$ cat src/rtl/mem_stream_reader_pkg.sv
// Shared types and constants for the memory stream reader.
// Optional stall statistics are enabled with MEM_STREAM_READER_STATS_EN.
package mem_stream_pkg;

    typedef enum logic [1:0] {
        IDLE,
        RUN,
        DRAIN
    } state_e;

    localparam int unsigned SKID_DEPTH = 2;
    localparam int unsigned STALL_W    = 16;
    localparam int unsigned MEM_RD_LAT = 1;

    function automatic logic [STALL_W-1:0] sat_inc(input logic [STALL_W-1:0] v);
        return (v == '1) ? v : v + 1'b1;
    endfunction

endpackage

$ cat src/rtl/mem_stream_reader_if.sv
// Command, memory read port and output stream bundle of the stream reader.
interface mem_stream_reader_if #(
    parameter int unsigned ADDR = 4,
    parameter int unsigned DATA = 8
);
    logic            start_valid;
    logic            start_ready;
    logic [ADDR-1:0] start_base;
    logic [ADDR:0]   start_len;

    logic            mem_wr;
    logic [ADDR-1:0] mem_addr;
    logic [DATA-1:0] mem_din;
    logic [DATA-1:0] mem_dout;

    logic            out_valid;
    logic            out_ready;
    logic [DATA-1:0] out_data;
    logic            out_last;
    logic            busy;

    modport master (
        input  start_valid, start_base, start_len, mem_dout, out_ready,
        output start_ready, mem_wr, mem_addr, mem_din, out_valid, out_data, out_last, busy
    );

    modport slave (
        output start_valid, start_base, start_len, mem_dout, out_ready,
        input  start_ready, mem_wr, mem_addr, mem_din, out_valid, out_data, out_last, busy
    );
endinterface

$ cat src/rtl/mem_stream_reader_skid.sv
// Two-entry FIFO holding {last, data} words returned from memory.
module stream_skid_fifo
    import mem_stream_pkg::*;
#(
    parameter int unsigned DATA = 8
) (
    input  logic          clk,
    input  logic          rst,
    input  logic          push,
    input  logic [DATA:0] push_data,
    input  logic          pop,
    output logic [DATA:0] head,
    output logic          full,
    output logic          empty,
    output logic [1:0]    count
);
    logic [DATA:0] slot_q [SKID_DEPTH];
    logic [DATA:0] slot_d [SKID_DEPTH];
    logic          wr_ptr_q, wr_ptr_d;
    logic          rd_ptr_q, rd_ptr_d;
    logic [1:0]    count_q, count_d;

    always_comb begin
        slot_d   = slot_q;
        wr_ptr_d = wr_ptr_q;
        rd_ptr_d = rd_ptr_q;
        if (push) begin
            slot_d[wr_ptr_q] = push_data;
            wr_ptr_d         = ~wr_ptr_q;
        end
        if (pop) begin
            rd_ptr_d = ~rd_ptr_q;
        end
        count_d = count_q + {1'b0, push} - {1'b0, pop};
    end

    always_ff @(posedge clk) begin
        if (rst) begin
            slot_q   <= '{default: '0};
            wr_ptr_q <= 1'b0;
            rd_ptr_q <= 1'b0;
            count_q  <= '0;
        end else begin
            slot_q   <= slot_d;
            wr_ptr_q <= wr_ptr_d;
            rd_ptr_q <= rd_ptr_d;
            count_q  <= count_d;
        end
    end

    assign head  = slot_q[rd_ptr_q];
    assign count = count_q;
    assign full  = (count_q == 2'(SKID_DEPTH));
    assign empty = (count_q == '0);

endmodule

$ cat src/rtl/mem_stream_reader.sv
// Sequential memory read engine: command in, valid/ready word stream out.
// Define MEM_STREAM_READER_STATS_EN to add the stall_count output.
module mem_stream_reader
    import mem_stream_pkg::*;
#(
    parameter int unsigned ADDR = 4,
    parameter int unsigned DATA = 8
) (
    input logic clk,
    input logic rst,
    mem_stream_reader_if.master bus
`ifdef MEM_STREAM_READER_STATS_EN
    ,
    output logic [STALL_W-1:0] stall_count
`endif
);
    state_e                state_q, state_d;
    logic [ADDR-1:0]       addr_q, addr_d;
    logic [ADDR:0]         len_q, len_d;
    logic [ADDR:0]         issued_q, issued_d;
    logic [ADDR:0]         pushed_q, pushed_d;
    logic [MEM_RD_LAT-1:0] inflight_q, inflight_d;
    logic                  busy_q, busy_d;
    logic                  start_ready_q, start_ready_d;
`ifdef MEM_STREAM_READER_STATS_EN
    logic [STALL_W-1:0]    stall_count_q, stall_count_d;
`endif

    logic          accept;
    logic          issue;
    logic          fifo_push;
    logic          fifo_pop;
    logic [DATA:0] fifo_head;
    logic          fifo_full;
    logic          fifo_empty;
    logic [1:0]    fifo_count;
    logic [2:0]    credit_used;
    logic          out_valid;

    assign out_valid = ~fifo_empty;
    assign accept    = bus.start_valid & start_ready_q;
    assign fifo_pop  = out_valid & bus.out_ready;
    assign fifo_push = inflight_q[0] & ~fifo_full;

    // A word popped this edge frees its slot in time for a read issued now,
    // which is what sustains one word per cycle with only two skid entries.
    assign credit_used = 3'(fifo_count) + 3'(inflight_q[0]) - 3'(fifo_pop);
    assign issue = (state_q == RUN) && (issued_q != len_q) &&
                   (credit_used < 3'(SKID_DEPTH));

    always_comb begin
        state_d    = state_q;
        addr_d     = addr_q;
        len_d      = len_q;
        issued_d   = issued_q;
        pushed_d   = pushed_q;
        busy_d     = busy_q;
        inflight_d = '0;
        inflight_d[0] = issue;

        if (fifo_push) begin
            pushed_d = pushed_q + 1'b1;
        end

        unique case (state_q)
            IDLE: begin
                if (accept) begin
                    addr_d   = bus.start_base;
                    len_d    = bus.start_len;
                    issued_d = '0;
                    pushed_d = '0;
                    if (bus.start_len != '0) begin
                        state_d = RUN;
                        busy_d  = 1'b1;
                    end
                end
            end
            RUN: begin
                if (issue) begin
                    addr_d   = addr_q + 1'b1;
                    issued_d = issued_q + 1'b1;
                    if (issued_q + 1'b1 == len_q) begin
                        state_d = DRAIN;
                    end
                end
            end
            DRAIN: begin
                if (fifo_pop && fifo_head[DATA]) begin
                    state_d = IDLE;
                    busy_d  = 1'b0;
                end
            end
            default: state_d = IDLE;
        endcase

        start_ready_d = (state_d == IDLE);
    end

`ifdef MEM_STREAM_READER_STATS_EN
    always_comb begin
        stall_count_d = stall_count_q;
        if (accept) begin
            stall_count_d = '0;
        end else if (out_valid && !bus.out_ready) begin
            stall_count_d = sat_inc(stall_count_q);
        end
    end
`endif

    always_ff @(posedge clk) begin
        if (rst) begin
            state_q       <= IDLE;
            addr_q        <= '0;
            len_q         <= '0;
            issued_q      <= '0;
            pushed_q      <= '0;
            inflight_q    <= '0;
            busy_q        <= 1'b0;
            start_ready_q <= 1'b1;
`ifdef MEM_STREAM_READER_STATS_EN
            stall_count_q <= '0;
`endif
        end else begin
            state_q       <= state_d;
            addr_q        <= addr_d;
            len_q         <= len_d;
            issued_q      <= issued_d;
            pushed_q      <= pushed_d;
            inflight_q    <= inflight_d;
            busy_q        <= busy_d;
            start_ready_q <= start_ready_d;
`ifdef MEM_STREAM_READER_STATS_EN
            stall_count_q <= stall_count_d;
`endif
        end
    end

    // Last flag is tagged by word count at capture, so address wrap is irrelevant.
    stream_skid_fifo #(
        .DATA(DATA)
    ) u_skid (
        .clk      (clk),
        .rst      (rst),
        .push     (fifo_push),
        .push_data({pushed_q + 1'b1 == len_q, bus.mem_dout}),
        .pop      (fifo_pop),
        .head     (fifo_head),
        .full     (fifo_full),
        .empty    (fifo_empty),
        .count    (fifo_count)
    );

    assign bus.start_ready = start_ready_q;
    assign bus.mem_wr      = 1'b0;
    assign bus.mem_addr    = addr_q;
    assign bus.mem_din     = '0;
    assign bus.out_valid   = out_valid;
    assign bus.out_data    = fifo_head[DATA-1:0];
    assign bus.out_last    = out_valid & fifo_head[DATA];
    assign bus.busy        = busy_q;
`ifdef MEM_STREAM_READER_STATS_EN
    assign stall_count     = stall_count_q;
`endif

endmodule

$ cat src/flat_wrapper.sv
// flat-port wrapper written by rule: the top's interface ports become plain ports
module mem_stream_reader_flat import mem_stream_pkg::*;
#(
    parameter int unsigned ADDR = 4,
    parameter int unsigned DATA = 8
)
  (clk, rst, bus_start_valid, bus_start_base, bus_start_len, bus_mem_dout, bus_out_ready, bus_start_ready, bus_mem_wr, bus_mem_addr, bus_mem_din, bus_out_valid, bus_out_data, bus_out_last, bus_busy);
  mem_stream_reader_if #(.ADDR(ADDR), .DATA(DATA)) bus_i ();
  input logic clk;
  input logic rst;
  input wire logic [$bits(bus_i.start_valid)-1:0] bus_start_valid;
  input wire logic [$bits(bus_i.start_base)-1:0] bus_start_base;
  input wire logic [$bits(bus_i.start_len)-1:0] bus_start_len;
  input wire logic [$bits(bus_i.mem_dout)-1:0] bus_mem_dout;
  input wire logic [$bits(bus_i.out_ready)-1:0] bus_out_ready;
  output wire logic [$bits(bus_i.start_ready)-1:0] bus_start_ready;
  output wire logic [$bits(bus_i.mem_wr)-1:0] bus_mem_wr;
  output wire logic [$bits(bus_i.mem_addr)-1:0] bus_mem_addr;
  output wire logic [$bits(bus_i.mem_din)-1:0] bus_mem_din;
  output wire logic [$bits(bus_i.out_valid)-1:0] bus_out_valid;
  output wire logic [$bits(bus_i.out_data)-1:0] bus_out_data;
  output wire logic [$bits(bus_i.out_last)-1:0] bus_out_last;
  output wire logic [$bits(bus_i.busy)-1:0] bus_busy;
  assign bus_i.start_valid = bus_start_valid;
  assign bus_i.start_base = bus_start_base;
  assign bus_i.start_len = bus_start_len;
  assign bus_i.mem_dout = bus_mem_dout;
  assign bus_i.out_ready = bus_out_ready;
  assign bus_start_ready = bus_i.start_ready;
  assign bus_mem_wr = bus_i.mem_wr;
  assign bus_mem_addr = bus_i.mem_addr;
  assign bus_mem_din = bus_i.mem_din;
  assign bus_out_valid = bus_i.out_valid;
  assign bus_out_data = bus_i.out_data;
  assign bus_out_last = bus_i.out_last;
  assign bus_busy = bus_i.busy;
  mem_stream_reader #(.ADDR(ADDR), .DATA(DATA)) u_core (.clk(clk), .rst(rst), .bus(bus_i));
endmodule
$ cat config.mk
export PLATFORM = asap7
export DESIGN_NAME = mem_stream_reader_flat
export DESIGN_NICKNAME = d
export VERILOG_FILES = /design/src/rtl/mem_stream_reader_pkg.sv /design/src/rtl/mem_stream_reader_if.sv /design/src/rtl/mem_stream_reader_skid.sv /design/src/rtl/mem_stream_reader.sv /design/src/flat_wrapper.sv
export SDC_FILE = /design/constraint.sdc
export NUM_CORES = 1
export LEC_CHECK = 0
export ABC_CLOCK_PERIOD_IN_PS = 810
export BUFFER_PORTS_ARGS = -buffer_cell BUFx4_ASAP7_75t_R
export CORE_ASPECT_RATIO = 0.6
export CORE_MARGIN = 1
export CORE_UTILIZATION = 55
export CORNER = WC
export DETAILED_ROUTE_END_ITERATION = 8
export HOLD_SLACK_MARGIN = 3.0
export PLACE_DENSITY_LB_ADDON = 0.15
export SYNTH_ARGS = -nofsm -noshare
export SYNTH_HDL_FRONTEND = slang
export SYNTH_SLANG_ARGS = --single-unit
$ cat constraint.sdc
# times in ps, capacitances in fF
create_clock -name clk -period 810 [get_ports clk]
set_input_delay 0 -clock clk [delete_from_list [all_inputs] [get_ports clk]]
set_output_delay 0 -clock clk [all_outputs]
set_load 1 [all_outputs]
==> results of run 1 <==
## what timing repair did
action,in CTS,in global routing
hold buffers,35,1
setup buffers,0,0
endpoints found under the hold margin,34,1
setup endpoints to repair,0,0
## worst min-delay path: stages
cell and delay (ps):
BUFx2 19, BUFx4 40, AOI21x1 17, OA21x2 36
## per-stage QoR
step,worst slack (ps),total power (uW),hold WS (ps)
6_report,365,148,3.86
5_1_grt,350,153,5.66
4_1_cts,368,149,3.36
3_5_place_dp,373,111,52.2
3_3_place_gp,379,111,52.9
2_1_floorplan,391,106,13.7
## kinds of logic (layout without fill, tap and decap cells)
kind of cell | Yosys count | count (layout) | synth area share
other cells | 1 | 9 | 0.00112
compound gates | 81 | 81 | 0.236
xor+xnor | 17 | 17 | 0.0707
buf+inv | 78 | 113 | 0.131
flops | 46 | 46 | 0.344
simple gates | 92 | 92 | 0.217
## metal layers
layer,wire length [um],track usage
M2,311,0.206
M3,275,0.134
M4,71,0.0316
M5,22,0.0177
M6,0,0
M7,0,0
## path summary, 6_finish.rpt
check,startpoint,endpoint,slack [ps],cells past startpoint
worst max-delay path,u_core.state_q[1],u_core.bus.mem_addr[1],365,5
worst min-delay path,bus_out_ready,u_core.u_skid.rd_ptr_q,4,4
worst max register to register,u_core.state_q[1],u_core.bus.mem_addr[1],365,5
worst min register to register,u_core.u_skid.slot_q[6],u_core.u_skid.slot_q[6],94,2
## sequential cells by signal (all words and copies together) (netlist names)
name	count
u_core.inflight_q	1
u_core.pushed_q	5
u_core.bus.busy	1
u_core.u_skid.rd_ptr_q	1
u_core.u_skid.count	2
u_core.bus.start_ready	1
u_core.state_q	2
u_core.len_q	5
u_core.issued_q	5
u_core.u_skid.slot_q	18
u_core.u_skid.wr_ptr_q	1
u_core.bus.mem_addr	4
## layout make-up
cell class,count,area (sq um)
well taps,46,1.34
flip-flops and latches,46,13.4
multi-input cells,190,20.4
fillers,355,22.6
clock inverters,1,0.0729
inverters,32,1.40
clock buffers,7,1.02
repair buffers,73,6.37
tie cells,9,0.394
## where the power goes
part           total, uW  switching (uW)  internal, uW
Clock               36.8            17.0          19.8
Sequential          66.6            6.32          60.1
Combinational       44.9            18.4          26.1
## cells in the final DEF, fill, tap and decap left out, types with 3 or more instances in the layout
cell type,Yosys,routed
BUFx2,35,38
OR3x1,14,14
OA21x2,14,14
AO21x1,19,19
NOR2x1,12,12
NAND2x1,27,27
AND2x2,9,9
AND3x1,12,12
XOR2x2,7,7
INVx1,32,32
XNOR2x2,8,8
BUFx4,0,41
OAI21x1,4,4
DFFHQNx1,46,46
AO22x1,10,10
TIELOx1,1,9
AO32x1,6,6
AOI21x1,7,7
OR2x2,4,4
OR4x1,3,3
OA211x2,16,16
==> impl_metrics.toml, run 1 <==
[global_routing]
grt_pass1_wl_um = 1140
grt_pass1_vias = 2513
grt_max_degree = 21
gr-usage-all-layers = 0.0797
grt-ovfl-total = 0

[sta]
rsz0062_at_grt = "false"
setup_tns_ps = 0
tightest_slew_ps = 264
period_minus_slack_ps = 445
setup_viol = 0
post-route-period-util = 0.549
relSlewSlack = 0.174
fin_skew_ps = 6.31
hold_viol = 0
timing.fmax_ghz = 2.25
drv_slew = 0

[yosys]
syn_area_sq_um = 39.0
synth_seq_cells = 46
seq_area_frac_synth = 0.344
synth_top_area_frac = 0.344
ys.flop_type = "DFFHQNx1"
synth_most_common_cell = "DFFHQNx1"
syn_inst = 315
yosysWarnings = 1
yosys-top-cells-area = "DFFHQNx1 (34%), BUFx2 (6.5%), NAND2x1 (6.1%), OA211x2 (4.8%), AO21x1 (4.3%)"
async_flop_share = 0
synth_cell_type_count = 36
yosys-top-cells-count = "DFFHQNx1 (46), BUFx2 (35), INVx1 (32), NAND2x1 (27), AO21x1 (19)"
synth_area_leader_cell = "DFFHQNx1"
avgSynthCellArea_sq_um = 0.124

[floorplan]
io_pins = 46
core_region_area_sq_um = 67.1
die_w_um = 12.9
die_area_sq_um = 110
die_h_um = 8.52
initial_core_util = 0.581
std_cell_rows = 23

[worst_setup_path]
max_stage_delay_ps = 119
crit_family = "compound AO/OA/AOI/OAI gates"
cp_max_fo = 12
worst-path-buf-inv = 1
crit_type = "reg2reg"
crit_path_cell_trace = "INVx1 > OR4x1 > OA31x2 > AO21x1 > AO32x1"
crit_slowest_cell = "DFFHQNx1"
crit_required_ps = 890
cp-start-kind = "register"
crit_arrival_ps = 525
end_kind = "register"

[finish]
synthToLayoutAreaGrowth_pct = 14.0
nets = 378
drive_above_1_share = 0.408
final_cell_count_no_fill = 404
fin_area_sq_um = 44.4
fin_util = 0.663
diodes = 0

[routing]
drtIter0Drc = 60
vias = 2752
viasPerCell = 6.81
drt-total-wl_um = 680
wire_per_inst_um = 1.68
drtAntennaViolNets = 0
route.detailed.drc = 0
firstDrtPassIters = 3

[min_path]
hp-class = "in2reg"

[place]
place_congestion = 0.537
dp.cells = 360
dp_hpwl_um = 492
place.port_buffers = 36
place_area_sq_um = 40.7

[cts]
htreeDepth = 2
clk_latency_ps = 83
cts.clk_slew.worst_paths_ps = 41
cts.sinks = 46
cts_tree = "built"
cts_buffers = 5
post_cts_resized = 0
cts_root_buffer = "BUFx4"
cts_buffer_depth = 2

[flow_run]
drv_cap = 0

[power_and_ir_drop]
vdd_drop_max_mv = 2.20
powerDensity_nw_per_um2 = 3340
power.leakage_uw = 0.574

[status]
run_status = "completed"
(Power assumes the default switching activity.)
==> inputs of run 2 (changes only) <==
ABC_AREA = 1   (was not set)
ABC_CLOCK_PERIOD_IN_PS = 415   (was 810)
clock period = 415 ps   (was 810 ps; I/O delays follow)
==> run 2 against run 1 <==
  * Critical path depth grew 3
  * Cell count grew 10%
  * Wire length grew 0.59%
  * Count of clock-buffer cells in the layout grew 1
  * Combinational power grew 110%
  * Clock power grew 48%
  * Synthesized area shrank 3.9%
  * First-iteration DRC count shrank 53%
  * Design area grew 5.6%
  * Critical path type unchanged
==> impl_metrics.toml, run 2 <==
[status]
run_status = "completed"

[yosys]
synth_area_leader_cell = "DFFHQNx1"
seq_area_frac_synth = 0.358
yosys-top-cells-area = "DFFHQNx1 (36%), OA21x2 (9.3%), NOR2x1 (7.5%), XOR2x2 (6.8%), INVx1 (5.0%)"
synth_top_area_frac = 0.358
synth_most_common_cell = "DFFHQNx1"
yosysWarnings = 1
avgSynthCellArea_sq_um = 0.126
yosys-top-cells-count = "DFFHQNx1 (46), INVx1 (43), OA21x2 (34), NOR2x1 (32)"
async_flop_share = 0
syn_area_sq_um = 37.5
synth_cell_type_count = 30
syn_inst = 298
ys.flop_type = "DFFHQNx1"
synth_seq_cells = 46

[power_and_ir_drop]
vdd_drop_max_mv = 3.86
power.leakage_uw = 0.621
power.total_uw = 273
powerDensity_nw_per_um2 = 5820

[finish]
diodes = 0
regMostFlops = "u_core.u_skid.slot_q"
fin_util = 0.714
nets = 420
mostFrequentLayoutCells = "BUFx2 (76), DFFHQNx1 (46), INVx1 (43), BUFx4 (36), OA21x2 (34)"
drive_above_1_share = 0.483
synthToLayoutAreaGrowth_pct = 25.2
final_cell_count_no_fill = 446
largest_reg_flops = 18
layout_commonest_cell = "BUFx2"

[global_routing]
grt_pass1_vias = 2470
grt_max_degree = 17
grt_pass1_wl_um = 1120
grt-ovfl-total = 0
grt_util_m2 = 0.211
grt-busiest-layer = "M2"
use_m3 = 0.137
grt_util_m4 = 0.0276
gr-usage-all-layers = 0.0813

[sta]
timing.fmax_ghz = 2.51
hold_viol = 0
post-route-period-util = 0.960
period_minus_slack_ps = 398
tightest_slew_ps = 107
relSlewSlack = 0.665
fin_skew_ps = 9.17
drv_slew = 0
whs_ps = 9.46
setup_viol = 0
setup_tns_ps = 0
rsz0062_at_grt = "false"

[cts]
htreeDepth = 2
cts_root_buffer = "BUFx2"
post_cts_resized = 0
cts_buffers = 5
cts_tree = "built"
cts_buffer_depth = 2
clk_latency_ps = 82
cts.sinks = 46
cts.clk_slew.worst_paths_ps = 63

[floorplan]
die_h_um = 8.39
core_region_area_sq_um = 65.7
io_pins = 46
die_area_sq_um = 106
std_cell_rows = 23
die_w_um = 12.7
initial_core_util = 0.570

[routing]
drtAntennaViolNets = 0
firstDrtPassIters = 4
drtIter0Drc = 28
route.detailed.drc = 0
vias = 2724
wire_per_inst_um = 1.53
drt-total-wl_um = 684
viasPerCell = 6.11

[worst_setup_path]
worst-path-buf-inv = 1
crit_family = "flip-flops"
max_stage_delay_ps = 119
cp-start-kind = "register"
crit_arrival_ps = 462
cp_max_fo = 12
end_kind = "register"
crit_type = "reg2reg"
crit_slowest_cell = "DFFHQNx1"
crit_path_cell_trace = "XOR2x1 > NOR2x1 > NAND2x1 > OAI21x1 > AND2x4 > INVx2 > AO21x1 > NOR2x2"
crit_required_ps = 479

[flow_run]
drv_cap = 0

[place]
place.port_buffers = 36
place_congestion = 0.523
dp_hpwl_um = 496
dp.cells = 384

[min_path]
hp-class = "in2reg"
run 2: cell families (layout without fill, tap and decap cells):
logic type	Yosys count	after routing	synth area share
AO/OA/AOI/OAI	86	86	0.247
XOR/XNOR	21	21	0.0907
buffers and inverters	66	160	0.103
flip-flops	46	46	0.358
other	1	9	0.00117
AND/OR/NAND/NOR	78	78	0.200
run 2: layer usage:
layer / routed length, um / vias to the layer above
M4: 64 / 32
M5: 23 / 0
M6: 0 / 0
M2: 317 / 1435
M7: 0 / -
M1: - / 1130
M3: 279 / 127
run 2: power breakdown:
part | total [uW] | switching, uW | leakage, uW | internal, uW
clock network | 54.6 | 31.8 | 0.0118 | 22.8
logic | 95.1 | 43.8 | 0.488 | 50.8
registers | 123 | 5.89 | 0.121 | 117
run 2: worst reg2reg max path, stage by stage (launching register included):
cell and delay [ps]:
DFFHQNx1 119, XOR2x1 59, NOR2x1 24, NAND2x1 18, OAI21x1 29, AND2x4 48
INVx2 26, AO21x1 43, NOR2x2 17
run 2: cell type report:
type,count,area [sq um]
Multi-Input combinational cell,185,20.1
Fill cell,345,18.8
Sequential cell,46,13.4
Timing Repair Buffer,107,8.86
Inverter,45,2.00
Tap cell,46,1.34
Clock buffer,8,0.758
Tie cell,9,0.394
run 2: through the flow:
step                worst slack, ps  instance area [sq um]
finish                         16.5                   46.9
global route                  0.491                   46.9
CTS                            10.9                   46.2
detailed placement             21.1                   42.2
global placement               25.3                   42.2
floorplan                      21.5                   37.8
run 2: worst paths after layout:
path                                              from                       end  slack, ps  depth (start not counted)
worst max register to register      u_core.issued_q[1]    u_core.bus.mem_addr[1]         17                          8
worst min register to register  u_core.bus.mem_addr[2]    u_core.bus.mem_addr[2]         80                          1
worst max-delay path                u_core.issued_q[1]    u_core.bus.mem_addr[1]         17                          8
worst min-delay path                   bus_mem_dout[4]  u_core.u_skid.slot_q[13]          9                          4
run 2: what timing repair did:
item / CTS / global route
setup buffers: 0 / 4
hold buffers: 44 / 6
endpoints found under the setup margin: 0 / 3
hold endpoints to repair: 35 / 6
==> inputs of run 3 (changes only) <==
ABC_CLOCK_PERIOD_IN_PS = 390   (was 415)
SLEW_MARGIN = 20   (was not set)
clock period = 390 ps   (was 415 ps; I/O delays follow)
==> run 3 against run 2 <==
  * Clock skew up 1.2 ps
  * Non-clock buffer count up 14
  * Via count up 3.0%
  * Worst hold slack worse by 0.34 ps
  * Clock power up 42%
  * Total power up 16%
  * Sequential share of layout area down 0.98 points
  * Critical path depth down 1
==> impl_metrics.toml, run 3 (synthesis results as in run 2) <==
[sta]
setup_tns_ps = 0
tightest_slew_ps = 157
drv_slew = 0
rsz0062_at_grt = "true"
timing.fmax_ghz = 2.57
fin_skew_ps = 10.4
hold_viol = 0
relSlewSlack = 0.510
setup_viol = 0
post-route-period-util = 0.998
period_minus_slack_ps = 389

[finish]
synthToLayoutAreaGrowth_pct = 29.6
nets = 434
mostFrequentLayoutCells = "BUFx2 (84), DFFHQNx1 (46), INVx1 (40), BUFx4 (36), OA21x2 (34)"
largest_reg_flops = 18
area.sequential_sq_um = 13.4
layout_commonest_cell = "BUFx2"
multi_input_area_sq_um = 20.3
drive_above_1_share = 0.512
fillCellCount = 321
final_cell_count_no_fill = 460
diodes = 0
regMostFlops = "u_core.u_skid.slot_q"

[worst_setup_path]
crit_arrival_ps = 455
reg2reg_slack_ps = 0.7
cp.depth = 7
crit_top_cell = "NOR3x1"
max_stage_delay_ps = 115
crit_path_cell_trace = "BUFx2 > NOR3x1 > XNOR2x2 > NAND3x1 > NOR3x1 > OAI21x1 > AND2x2"
rr_worst_depth = 7
crit_required_ps = 456
worst-path-buf-inv = 1
rr_endpoint = "u_core.state_q[0]"
end_kind = "register"
rr_startpoint = "u_core.issued_q[0]"
crit_slowest_cell = "DFFHQNx1"
crit_type = "reg2reg"
cp_max_fo = 4
endpoint = "u_core.state_q[0]"
crit_family = "simple AND/OR/NAND/NOR gates"
setup.worst_path.start = "u_core.issued_q[0]"
cp-start-kind = "register"

[routing]
vias = 2807
m3_length_um = 284
highest_layer = "M5"
drtIter0Drc = 25
wl_m4_um = 74
m2_length_um = 316
firstDrtPassIters = 2
route.detailed.drc = 0
wire_per_inst_um = 1.53
viasPerCell = 6.10
drtAntennaViolNets = 0
drt-total-wl_um = 702

[power_and_ir_drop]
p_seq_frac = 0.413
vdd_drop_max_mv = 5.06
combPwrFrac = 0.343
power.total_uw = 317
intPower_uw = 224
clkPwrFrac = 0.244
powerDensity_nw_per_um2 = 6520
p_switching_uw = 91.9
switching_share = 0.290
power.leakage_uw = 0.652

[cts]
cts_buffers = 5
cts.clk_slew.worst_paths_ps = 68
clk_latency_ps = 86
cts.sinks = 46
cts_buffer_depth = 2
cts_tree = "built"
htreeDepth = 2
cts_root_buffer = "BUFx2"

[floorplan]
std_cell_rows = 23
io_pins = 46
die_w_um = 12.7
die_area_sq_um = 106
initial_core_util = 0.570
die_h_um = 8.39
core_region_area_sq_um = 65.7

[global_routing]
gr-usage-all-layers = 0.0816
grt-ovfl-total = 0
grt_pass1_wl_um = 1110
grt_pass1_vias = 2595
grt_max_degree = 17

[min_path]
hp-class = "in2reg"

[status]
run_status = "completed"

[place]
place.port_buffers = 36
place_congestion = 0.506
dp.cells = 387
dp_hpwl_um = 507

[flow_run]
drv_cap = 0
## run 3: changes by cell type in the layout (fill, tap and decap cells not counted), moves of 2 or more
cell,previous run,this run
INVx1,43,40
BUFx2,76,84
BUFx3,1,5
INVx2,2,4
## run 3: repair_timing
| item | in CTS | in global routing |
|---|---|---|
| hold endpoints to repair | 35 | 3 |
| endpoints found under the setup margin | 16 | 17 |
| hold buffers | 48 | 3 |
| setup buffers | 3 | 11 |
| gates cloned | 0 | 0 |
| pin swaps | 0 | 4 |
| resized for setup | 1 | 8 |
## run 3: area by class of cell
class,instances,share of cell area
repair buffers,121,0.206
multi-input cells,185,0.417
clock inverters,1,0.00210
clock buffers,7,0.0207
inverters,45,0.0423
flip-flops and latches,46,0.276
tie cells,9,0.00810
well taps,46,0.0276
## run 3: power by group through the flow
stage               Sequential, uW  Clock (uW)  Combinational (uW)
finish                         131        77.3                 108
global route                   132        80.7                 113
CTS                            131        78.0                 101
detailed placement             136           0                92.3
global placement               136           0                91.5
floorplan                      135           0                74.5
## run 3: worst min path at each step
| stage | to | slack, ps | start | depth (start not counted) |
|---|---|---|---|---|
| floorplan | u_core.u_skid.slot_q[0] | 11 | bus_mem_dout[0] | 1 |
| global placement | u_core.u_skid.slot_q[5] | 50 | bus_mem_dout[5] | 2 |
| detailed placement | u_core.u_skid.slot_q[5] | 51 | bus_mem_dout[5] | 2 |
| CTS | u_core.len_q[0] | 5 | bus_start_len[0] | 4 |
| global route | u_core.bus.mem_addr[1] | 5 | bus_start_base[1] | 5 |
| finish | u_core.bus.mem_addr[1] | 9 | bus_start_base[1] | 5 |
## run 3: metrics by stage
step	area [sq um]	utilization	setup WS [ps]	hold WS, ps
finish	48.6	0.739	0.738	9.12
global route	48.6	0.739	-9.84	4.87
CTS	47.3	0.720	0.364	4.67
detailed placement	42.4	0.646	-4.14	50.7
global placement	42.4	0.646	0.542	50.3
floorplan	37.8	-	-2.89	11.5
## run 3: worst reg2reg max path: stages, from the launching register on
cell	delay, ps
DFFHQNx1	115
BUFx2	49
NOR3x1	29
XNOR2x2	65
NAND3x1	30
NOR3x1	27
OAI21x1	22
AND2x2	35
## run 3: per-layer routing
layer  GRT usage  up-vias
M7             0        -
M6             0        0
M5        0.0254        0
M4        0.0251       31
M3         0.145      162
M2         0.204     1455
M1             -     1159
